## src/rtl/mux_scan_pkg.sv

```systemverilog
// rtl/mux_scan_pkg.sv - shared types and constants for the mux scan sequencer
// Purpose: FSM state enum, settle counter width, default geometry and a
//          constant clog2 used for elaboration-time parameter checks.
// Ports:   none (package).
package mux_scan_pkg;

  typedef enum logic [1:0] {
    ST_IDLE,
    ST_SETTLE,
    ST_SAMPLE,
    ST_DONE
  } state_t;

  localparam int SETTLE_W   = 4;
  localparam int DEF_NUM_CH = 4;
  localparam int DEF_SEL_W  = 2;

  // Smallest r with 2**r >= n; evaluated at elaboration only.
  function automatic int clog2(input int n);
    int r;
    int v;
    r = 0;
    v = 1;
    while (v < n) begin
      v = v * 2;
      r = r + 1;
    end
    return r;
  endfunction

endpackage

```

## src/rtl/mux_scan_ctrl_if.sv

```systemverilog
// rtl/mux_scan_ctrl_if.sv - scan request, mux select/output and word handshake bundle
// Purpose: groups every non-clock signal of mux_scan_ctrl.
// Ports:   start (req in), busy (out), sel (to mux tree), mux_out (from mux tree),
//          data/valid (word out), ready (downstream accept).
//          master = sequencer side, slave = requester / mux tree / consumer side.
interface mux_scan_ctrl_if
  import mux_scan_pkg::*;
#(
  parameter int NUM_CH = DEF_NUM_CH,
  parameter int SEL_W  = DEF_SEL_W
);

  logic              start;
  logic              busy;
  logic [SEL_W-1:0]  sel;
  logic              mux_out;
  logic [NUM_CH-1:0] data;
  logic              valid;
  logic              ready;

  modport master (
    input  start, mux_out, ready,
    output busy, sel, data, valid
  );

  modport slave (
    output start, mux_out, ready,
    input  busy, sel, data, valid
  );

endinterface

```

## src/rtl/mux_scan_ctrl_settle_timer.sv

```systemverilog
// rtl/mux_scan_ctrl_settle_timer.sv - loadable down-counter timing mux settling
// Purpose: load captures value; counts down to zero; expire flags the last
//          settle cycle (count == 1) so the FSM moves to SAMPLE on that edge.
// Ports:   clk, rst (async high), load, value[SETTLE_W-1:0], expire.
module settle_timer
  import mux_scan_pkg::*;
(
  input  logic                clk,
  input  logic                rst,
  input  logic                load,
  input  logic [SETTLE_W-1:0] value,
  output logic                expire
);

  logic [SETTLE_W-1:0] cnt;

  always_ff @(posedge clk or posedge rst) begin
    if (rst) begin
      cnt <= '0;
    end else if (load) begin
      cnt <= value;
    end else if (cnt != '0) begin
      cnt <= cnt - 1'b1;
    end
  end

  assign expire = (cnt == SETTLE_W'(1));

endmodule

```

## src/rtl/mux_scan_ctrl.sv

```systemverilog
// rtl/mux_scan_ctrl.sv - steps a NUM_CH:1 mux select and assembles one sample word
// Purpose: on start, walks sel 0..NUM_CH-1, waits SETTLE cycles after each
//          select change, samples mux_out, then offers the word on data/valid
//          until ready. All outputs come straight from flops.
// Ports:   clk, rst (async high), bus (mux_scan_ctrl_if.master).
// Option:  MUX_SCAN_CONT_EN - after each handshake start the next scan at once
//          instead of returning to IDLE.
module mux_scan_ctrl
  import mux_scan_pkg::*;
#(
  parameter int NUM_CH = DEF_NUM_CH,
  parameter int SEL_W  = DEF_SEL_W,
  parameter int SETTLE = 1
) (
  input  logic            clk,
  input  logic            rst,
  mux_scan_ctrl_if.master bus
);

  if (SEL_W != clog2(NUM_CH) || NUM_CH < 2 || NUM_CH > 64 || (1 << SEL_W) != NUM_CH) begin : g_bad_geometry
    $error("mux_scan_ctrl: NUM_CH must be a power of two in 2..64 and SEL_W == clog2(NUM_CH)");
  end
  if (SETTLE < 0 || SETTLE > (1 << SETTLE_W) - 1) begin : g_bad_settle
    $error("mux_scan_ctrl: SETTLE out of range");
  end

  // With SETTLE == 0 every scan step goes straight to SAMPLE and the timer idles.
  localparam state_t   SCAN_ENTRY = (SETTLE == 0) ? ST_SAMPLE : ST_SETTLE;
  localparam logic     SETTLE_ON  = (SETTLE != 0);
  localparam logic [SEL_W-1:0] LAST_SEL = SEL_W'(NUM_CH - 1);

  state_t            state_q, state_next;
  logic [SEL_W-1:0]  sel_q, sel_next;
  logic [NUM_CH-1:0] shadow_q, shadow_next;
  logic [NUM_CH-1:0] data_q, data_next;
  logic              valid_q, valid_next;
  logic              busy_q;
  logic              timer_load;
  logic              timer_expire;

  settle_timer u_settle_timer (
    .clk    (clk),
    .rst    (rst),
    .load   (timer_load),
    .value  (SETTLE_W'(SETTLE)),
    .expire (timer_expire)
  );

  always_ff @(posedge clk or posedge rst) begin
    if (rst) begin
      state_q  <= ST_IDLE;
      sel_q    <= '0;
      shadow_q <= '0;
      data_q   <= '0;
      valid_q  <= 1'b0;
      busy_q   <= 1'b0;
    end else begin
      state_q  <= state_next;
      sel_q    <= sel_next;
      shadow_q <= shadow_next;
      data_q   <= data_next;
      valid_q  <= valid_next;
      // Registered from next state so busy lines up with the state register.
      busy_q   <= (state_next != ST_IDLE);
    end
  end

  always_comb begin
    state_next  = state_q;
    sel_next    = sel_q;
    shadow_next = shadow_q;
    data_next   = data_q;
    valid_next  = valid_q;
    timer_load  = 1'b0;

    case (state_q)
      ST_IDLE: begin
        sel_next = '0;
        if (bus.start) begin
          state_next = SCAN_ENTRY;
          timer_load = SETTLE_ON;
        end
      end

      ST_SETTLE: begin
        if (timer_expire) begin
          state_next = ST_SAMPLE;
        end
      end

      ST_SAMPLE: begin
        shadow_next[sel_q] = bus.mux_out;
        if (sel_q != LAST_SEL) begin
          sel_next   = sel_q + 1'b1;
          state_next = SCAN_ENTRY;
          timer_load = SETTLE_ON;
        end else begin
          // Last bit bypasses the shadow so the word is complete this edge.
          data_next             = shadow_q;
          data_next[NUM_CH-1]   = bus.mux_out;
          valid_next            = 1'b1;
          state_next            = ST_DONE;
        end
      end

      ST_DONE: begin
        // start is deliberately not looked at here; it is never queued.
        if (bus.ready) begin
          valid_next = 1'b0;
          sel_next   = '0;
`ifdef MUX_SCAN_CONT_EN
          state_next = SCAN_ENTRY;
          timer_load = SETTLE_ON;
`else
          state_next = ST_IDLE;
`endif
        end
      end

      default: begin
        state_next = ST_IDLE;
      end
    endcase
  end

  assign bus.sel   = sel_q;
  assign bus.data  = data_q;
  assign bus.valid = valid_q;
  assign bus.busy  = busy_q;

endmodule

```

## src/flat_wrapper.sv

```systemverilog
// flat-port wrapper written by rule: the top's interface ports become plain ports
module mux_scan_ctrl_flat import mux_scan_pkg::*;
#(
  parameter int NUM_CH = DEF_NUM_CH,
  parameter int SEL_W  = DEF_SEL_W,
  parameter int SETTLE = 1
)
  (clk, rst, bus_start, bus_mux_out, bus_ready, bus_busy, bus_sel, bus_data, bus_valid);
  mux_scan_ctrl_if #(.NUM_CH(NUM_CH), .SEL_W(SEL_W)) bus_i ();
  input  logic clk;
  input  logic rst;
  input wire logic [$bits(bus_i.start)-1:0] bus_start;
  input wire logic [$bits(bus_i.mux_out)-1:0] bus_mux_out;
  input wire logic [$bits(bus_i.ready)-1:0] bus_ready;
  output wire logic [$bits(bus_i.busy)-1:0] bus_busy;
  output wire logic [$bits(bus_i.sel)-1:0] bus_sel;
  output wire logic [$bits(bus_i.data)-1:0] bus_data;
  output wire logic [$bits(bus_i.valid)-1:0] bus_valid;
  assign bus_i.start = bus_start;
  assign bus_i.mux_out = bus_mux_out;
  assign bus_i.ready = bus_ready;
  assign bus_busy = bus_i.busy;
  assign bus_sel = bus_i.sel;
  assign bus_data = bus_i.data;
  assign bus_valid = bus_i.valid;
  mux_scan_ctrl #(.NUM_CH(NUM_CH), .SEL_W(SEL_W), .SETTLE(SETTLE)) u_core (.clk(clk), .rst(rst), .bus(bus_i));
endmodule
```

## config.mk

```make
export PLATFORM = ihp-sg13g2
export DESIGN_NAME = mux_scan_ctrl_flat
export DESIGN_NICKNAME = d
export VERILOG_FILES = /design/src/rtl/mux_scan_pkg.sv /design/src/rtl/mux_scan_ctrl_if.sv /design/src/rtl/mux_scan_ctrl_settle_timer.sv /design/src/rtl/mux_scan_ctrl.sv /design/src/flat_wrapper.sv
export SDC_FILE = /design/constraint.sdc
export NUM_CORES = 1
export LEC_CHECK = 0
export BUFFER_PORTS_ARGS = -buffer_cell sg13g2_buf_2
export CORE_AREA = 18 18 81 84
export DETAILED_ROUTE_END_ITERATION = 8
export DIE_AREA = 0 0 99 102
export SKIP_CTS_REPAIR_TIMING = 1
export SYNTH_ARGS = -nofsm -noshare
export SYNTH_HDL_FRONTEND = slang
export SYNTH_SLANG_ARGS = --single-unit
```

## constraint.sdc

```tcl
create_clock -name clk -period 0.91 [get_ports clk]
set_input_delay 0.182 -clock clk [delete_from_list [all_inputs] [get_ports clk]]
set_output_delay 0.182 -clock clk [all_outputs]
set_load 0.02 [all_outputs]
```

==> results of run 1 <==
report_power, final:
| part | switching [mW] | internal (mW) |
|---|---|---|
| clock | 0.171 | 0.119 |
| combinational | 0.199 | 0.173 |
| sequential | 0.0798 | 1.24 |
| total | 0.450 | 1.54 |
cell type report:
cell class / instances / area (um2)
fillers: 262 / 2420
flip-flops and latches: 17 / 833
multi-input cells: 41 / 470
repair buffers: 19 / 192
clock buffers: 5 / 45.4
inverters: 6 / 32.7
clock inverters: 3 / 16.3
cells in the mapped netlist:
master | instances | share of area, %
dfrbpq_1 | 17 | 63
mux2_1 | 7 | 9.6
inv_1 | 6 | 2.5
nor3_1 | 6 | 4.1
a21oi_1 | 3 | 2.0
nand2_1 | 3 | 1.6
nand3b_1 | 3 | 2.9
nor2_1 | 3 | 1.6
o21ai_1 | 3 | 2.0
and3_1 | 2 | 1.9
nand2b_1 | 2 | 1.4
nor2b_1 | 2 | 1.4
a221oi_1 | 1 | 1.1
and2_1 | 1 | 0.68
nand2b_2 | 1 | 1.1
nand3_1 | 1 | 0.68
nand4_1 | 1 | 0.82
nor3_2 | 1 | 1.2
or2_1 | 1 | 0.68
worst max-delay path by stage:
stage,start,to,depth (start not counted)
after floorplan,u_core.bus.sel[1],u_core.bus.data[0],3
after global placement,u_core.bus.sel[0],u_core.bus.data[2],3
after detailed placement,u_core.state_q[1],u_core.bus.data[1],3
after CTS,u_core.state_q[1],u_core.bus.data[3],3
after global routing,u_core.bus.sel[0],u_core.shadow_q[1],3
final,u_core.state_q[1],u_core.bus.data[3],4
metal layers:
metal,share of wire [%],up-vias,routed length (um)
Metal1,-,290,-
Metal2,48,234,1030
Metal3,47,20,1010
Metal4,5.3,2,114
Metal5,0.14,-,3
kinds of logic after synthesis:
group | after synthesis | synth area share, %
DFF | 17 | 62.7
buffers and inverters | 6 | 2.46
AOI/OAI and AO/OA | 7 | 5.19
muxes | 7 | 9.56
and+or+nand+nor | 27 | 20.1
state kept, by name (all words and copies together) (netlist names):
name and count:
u_core.u_settle_timer.cnt 4, u_core.bus.data 4, u_core.bus.valid 1, u_core.state_q 2
u_core.bus.sel 2, u_core.shadow_q 3, u_core.bus.busy 1
per-stage QoR:
step / std cells / total power [mW] / util [%] / area [um2]
floorplan: 64 / 1.56 / - / 1330
global placement: 82 / 1.70 / 37.3 / 1500
detailed placement: 82 / 1.71 / 37.3 / 1500
CTS: 90 / 2.00 / 38.9 / 1560
global route: 91 / 2.09 / 39.6 / 1590
finish: 91 / 1.99 / 39.6 / 1590
worst register-to-register path, delay by kind of cell (launching register included):
family / cells / stage delay [ns]
AND/OR/NAND/NOR: 2 / 0.24
multiplexers: 1 / 0.15
buffers and inverters: 1 / 0.11
flip-flops: 1 / 0.25
==> flow_summary_export.csv, run 1 <==
group,metric,value,unit
synth,syn_nets,69,
sta,max_freq,1.17,GHz
synth,syn_area_per_cell,20.8,um2
global_routing,track_usage,3.19,%
synth,synth-seq-area-share,62.7,%
die,fp.dieW,99,um
sta,setup_violations,0,
job,max_cap_viol_count,0,
die,die_h,102,um
placed_design,gp_congestion,0.471,
sta,setup_tns,0,ns
sta,fin_skew,0.00882,ns
synth,yosys_warnings,1,
sta,drv_slew,0,
setup_path,crit_buf_inv,1,
global_routing,groute.layer.metal4.usage,0,%
routing,first_pass_iters,5,
routing,wirelength,2.16,mm
die,design.core.area,4010,um2
setup_path,r2r_slack,0.06,ns
clock_network,htreeDepth,2,
power_and_ir_drop,power_density,1250,nW/um2
clock_network,clock_latency,0.19,ns
setup_path,slowest_stage,"dfrbpq_1",
outcome,status,"complete, no violations",
sta,post-route-period-util,93.9,%
global_routing,busiest_layer,"Metal2",
die,initial_core_util,33.1,%
setup_path,crit_arrival,0.92,ns
die,core.rowCount,17,
cells_and_area,nets,95,
sta,worst_slack,0.0553,ns
placed_design,port_buffers,12,
cells_and_area,layout_common_cells,"buf_2, dfrbpq_1, inv_1, mux2_1",
setup_path,cp_top_family,"flip-flops",
global_routing,overflow,0,
hold_path,min_from,"bus_mux_out",
sta,grt_setup_unrepaired,"false",
clock_network,cts_tree,"built",
routing,drc,0,
clock_network,cts_buffers,5,
placed_design,place_worst_setup_slack,0.0567,ns
routing,via_per_inst,6.00,
global_routing,use_metal2,7.43,%
setup_path,reg2reg_depth,4,
synth,syn_inst,64,
global_routing,grt_max_degree,9,
placed_design,dpl.hpwl,1.59,mm
setup_path,regToRegEndpoint,"u_core.bus.data[3]",
setup_path,start_kind,"flip-flop",
sta,worst_slew_pin_slew,0.188,ns
clock_network,cts_max_path_buffers,2,
routing,vias,546,
setup_path,slowest_delay,0.25,ns
hold_path,min-delay-path-class,"input port to flip-flop",
synth,synth_area,1330,um2
setup_path,worstPathCellList,"nand2b_2 -> nor3_2 -> buf_8 -> mux2_1",
sta,slew_headroom,92.5,%
sta,drv_fanout,0,
setup_path,worst_r2r_startpoint,"u_core.state_q[1]",
clock_network,cts_root_buf,"buf_2",
routing,first_iter_violations,113,
setup_path,path_max_fanout,6,
global_routing,first_global_vias,569,
global_routing,grt_antenna_before_repair,0,
hold_path,holdPathEnd,"u_core.shadow_q[1]",
clock_network,cts_sinks,17,
clock_network,path_clk_slew,0.06,ns
power_and_ir_drop,power_leakage,157,nW
hold_path,holdPathStages,2,
global_routing,grt_util_metal3,5.50,%
die,io_pins,13,
synth,ys_seq_elements,17,
cells_and_area,drive_gt1_share,24.2,%
sta,hold_violations,0,
setup_path,cp.required,0.98,ns
die,tapCellCount,0,
routing,antenna_left,0,
routing,wl_per_cell,23.7,um
cells_and_area,area_growth,19.7,%
setup_path,end_kind,"flip-flop",
sta,finalCriticalPeriod,0.855,ns
die,dieArea,10100,um2
cells_and_area,antenna_cells,0,
synth,synth_cell_types,19,
setup_path,path_class,"flip-flop to flip-flop",
power_and_ir_drop,ir_drop,3.76,mV
global_routing,grt_pass1_wl,3.40,mm
sta,hold_ws,0.214,ns
Power figures use the tool's default switching activity.
==> run 2: changes to the inputs <==
- CORE_AREA: 18 18 81 84 -> 20 20 83 86
- DIE_AREA: 0 0 99 102 -> 0 0 103 106
- GPL_TIMING_DRIVEN: unset -> 0
- REMOVE_ABC_BUFFERS: unset -> 1
==> flow_summary_export.csv, run 2 (synthesis results as in run 1) <==
group,metric,value,unit
outcome,status,"complete, no violations",
power_and_ir_drop,finalPower,1.95,mW
setup_path,startpoint,"u_core.state_q[0]",
cells_and_area,nets,92,
setup_path,slowest_delay,0.24,ns
global_routing,grt_max_degree,9,
sta,post-route-period-util,98.0,%
sta,worst_slew_pin_slew,0.230,ns
cells_and_area,fin_cells,88,
placed_design,gp_congestion,0.472,
power_and_ir_drop,power_leakage,144,nW
placed_design,post_dp_cell_area,1450,um2
setup_path,regToRegEndpoint,"u_core.bus.data[3]",
routing,antenna_left,0,
sta,hold_violations,0,
die,dieArea,10900,um2
cells_and_area,antenna_cells,0,
setup_path,reg2reg_depth,4,
global_routing,track_usage,2.89,%
die,fp.dieW,103,um
setup_path,worst_r2r_startpoint,"u_core.state_q[0]",
routing,vias,514,
placed_design,place_inst,78,
sta,drv_fanout,0,
die,core.rowCount,16,
routing,first_pass_iters,4,
clock_network,cts_root_buf,"buf_2",
placed_design,port_buffers,12,
sta,drv_slew,0,
cells_and_area,layout_common_cells,"buf_2, dfrbpq_1, inv_1, mux2_1, nor3_1",
setup_path,slowest_stage,"dfrbpq_1",
setup_path,start_kind,"flip-flop",
setup_path,path_max_fanout,7,
setup_path,crit_arrival,0.96,ns
die,design.core.area,3770,um2
sta,slew_headroom,90.8,%
placed_design,dpl.hpwl,1.57,mm
setup_path,crit_cells,4,
power_and_ir_drop,ir_drop,6.69,mV
die,io_pins,13,
cells_and_area,layout_commonest_cell,"buf_2",
clock_network,cts_sinks,17,
die,tapCellCount,0,
clock_network,htreeDepth,2,
sta,fin_skew,0.00686,ns
routing,via_per_inst,5.84,
job,max_cap_viol_count,0,
setup_path,cp_top_family,"simple AND/OR/NAND/NOR gates",
setup_path,r2r_slack,0.02,ns
setup_path,cp.required,0.98,ns
cells_and_area,fin_area,1550,um2
setup_path,path_class,"flip-flop to flip-flop",
clock_network,path_clk_slew,0.06,ns
routing,wl_per_cell,23.6,um
clock_network,cts_buffers,5,
routing,first_iter_violations,14,
sta,finalCriticalPeriod,0.892,ns
routing,wl_metal2,1.13,mm
clock_network,clock_latency,0.19,ns
global_routing,grt_antenna_before_repair,0,
routing,drc,0,
setup_path,worstPathCellList,"nand2b_2 -> nor3_2 -> buf_8 -> mux2_1",
clock_network,cts_tree,"built",
global_routing,grt_pass1_wl,3.35,mm
routing,wl_metal4,18,um
global_routing,first_global_vias,533,
sta,max_freq,1.12,GHz
clock_network,cts_max_path_buffers,2,
global_routing,overflow,0,
hold_path,min_from,"bus_mux_out",
die,initial_core_util,35.2,%
sta,setup_tns,0,ns
routing,wirelength,2.08,mm
cells_and_area,area_growth,16.9,%
hold_path,min-delay-path-class,"input port to flip-flop",
setup_path,end_kind,"flip-flop",
power_and_ir_drop,power_density,1260,nW/um2
cells_and_area,drive_gt1_share,25.0,%
routing,wl_metal3,924,um
setup_path,cp-endpoint,"u_core.bus.data[3]",
sta,setup_violations,0,
setup_path,crit_buf_inv,1,
die,die_h,106,um
-- run 2: cell types whose count changed in the layout (fill, tap and decap cells not counted), sizes merged --
cell	previous run	this run
buf	24	21
-- run 2: cell type report --
cell class,count,area (um2)
Timing Repair Buffer,16,154
Clock inverter,3,16.3
Sequential cell,17,835
Clock buffer,5,45.4
Fill cell,242,2220
Multi-Input combinational cell,41,470
Inverter,6,32.7
-- run 2: worst register-to-register path, stage delays in order, from the launching register on --
cell and delay, ns:
dfrbpq_1 0.24, nand2b_2 0.16, nor3_2 0.13, buf_8 0.11, mux2_1 0.15
-- run 2: metrics by stage --
stage	utilization, %	hold WS (ns)	setup slack, ns
2_1_floorplan	-	0.277	0.0746
3_3_place_gp	38.1	0.285	-0.0320
3_5_place_dp	38.5	0.293	-0.0366
4_1_cts	40.1	0.205	-0.0464
5_1_grt	41.2	0.194	-0.0151
6_report	41.2	0.211	0.0183
-- run 2: worst min-delay path by stage --
stage                                         endpoint  slack [ns]  depth (start not counted)
after detailed placement              u_core.bus.valid        0.29                          2
after floorplan           u_core.u_settle_timer.cnt[3]        0.28                          2
final                               u_core.shadow_q[1]        0.21                          2
after CTS                           u_core.shadow_q[1]        0.20                          2
after global placement                u_core.bus.valid        0.29                          2
after global routing                u_core.shadow_q[2]        0.19                          2
-- run 2: layer usage --
layer   vias to the layer above  track usage (%)  part of all wire [%]
Metal1                      282                -                     -
Metal2                      227             7.59                    55
Metal3                        5             4.44                    45
Metal4                        0                0                  0.87
Metal5                        -                0                     0
-- run 2: report_power, final --
| group | internal (mW) | switching, mW |
|---|---|---|
| sequential | 1.25 | 0.0991 |
| clock | 0.119 | 0.166 |
| combinational | 0.156 | 0.165 |
| total | 1.52 | 0.430 |
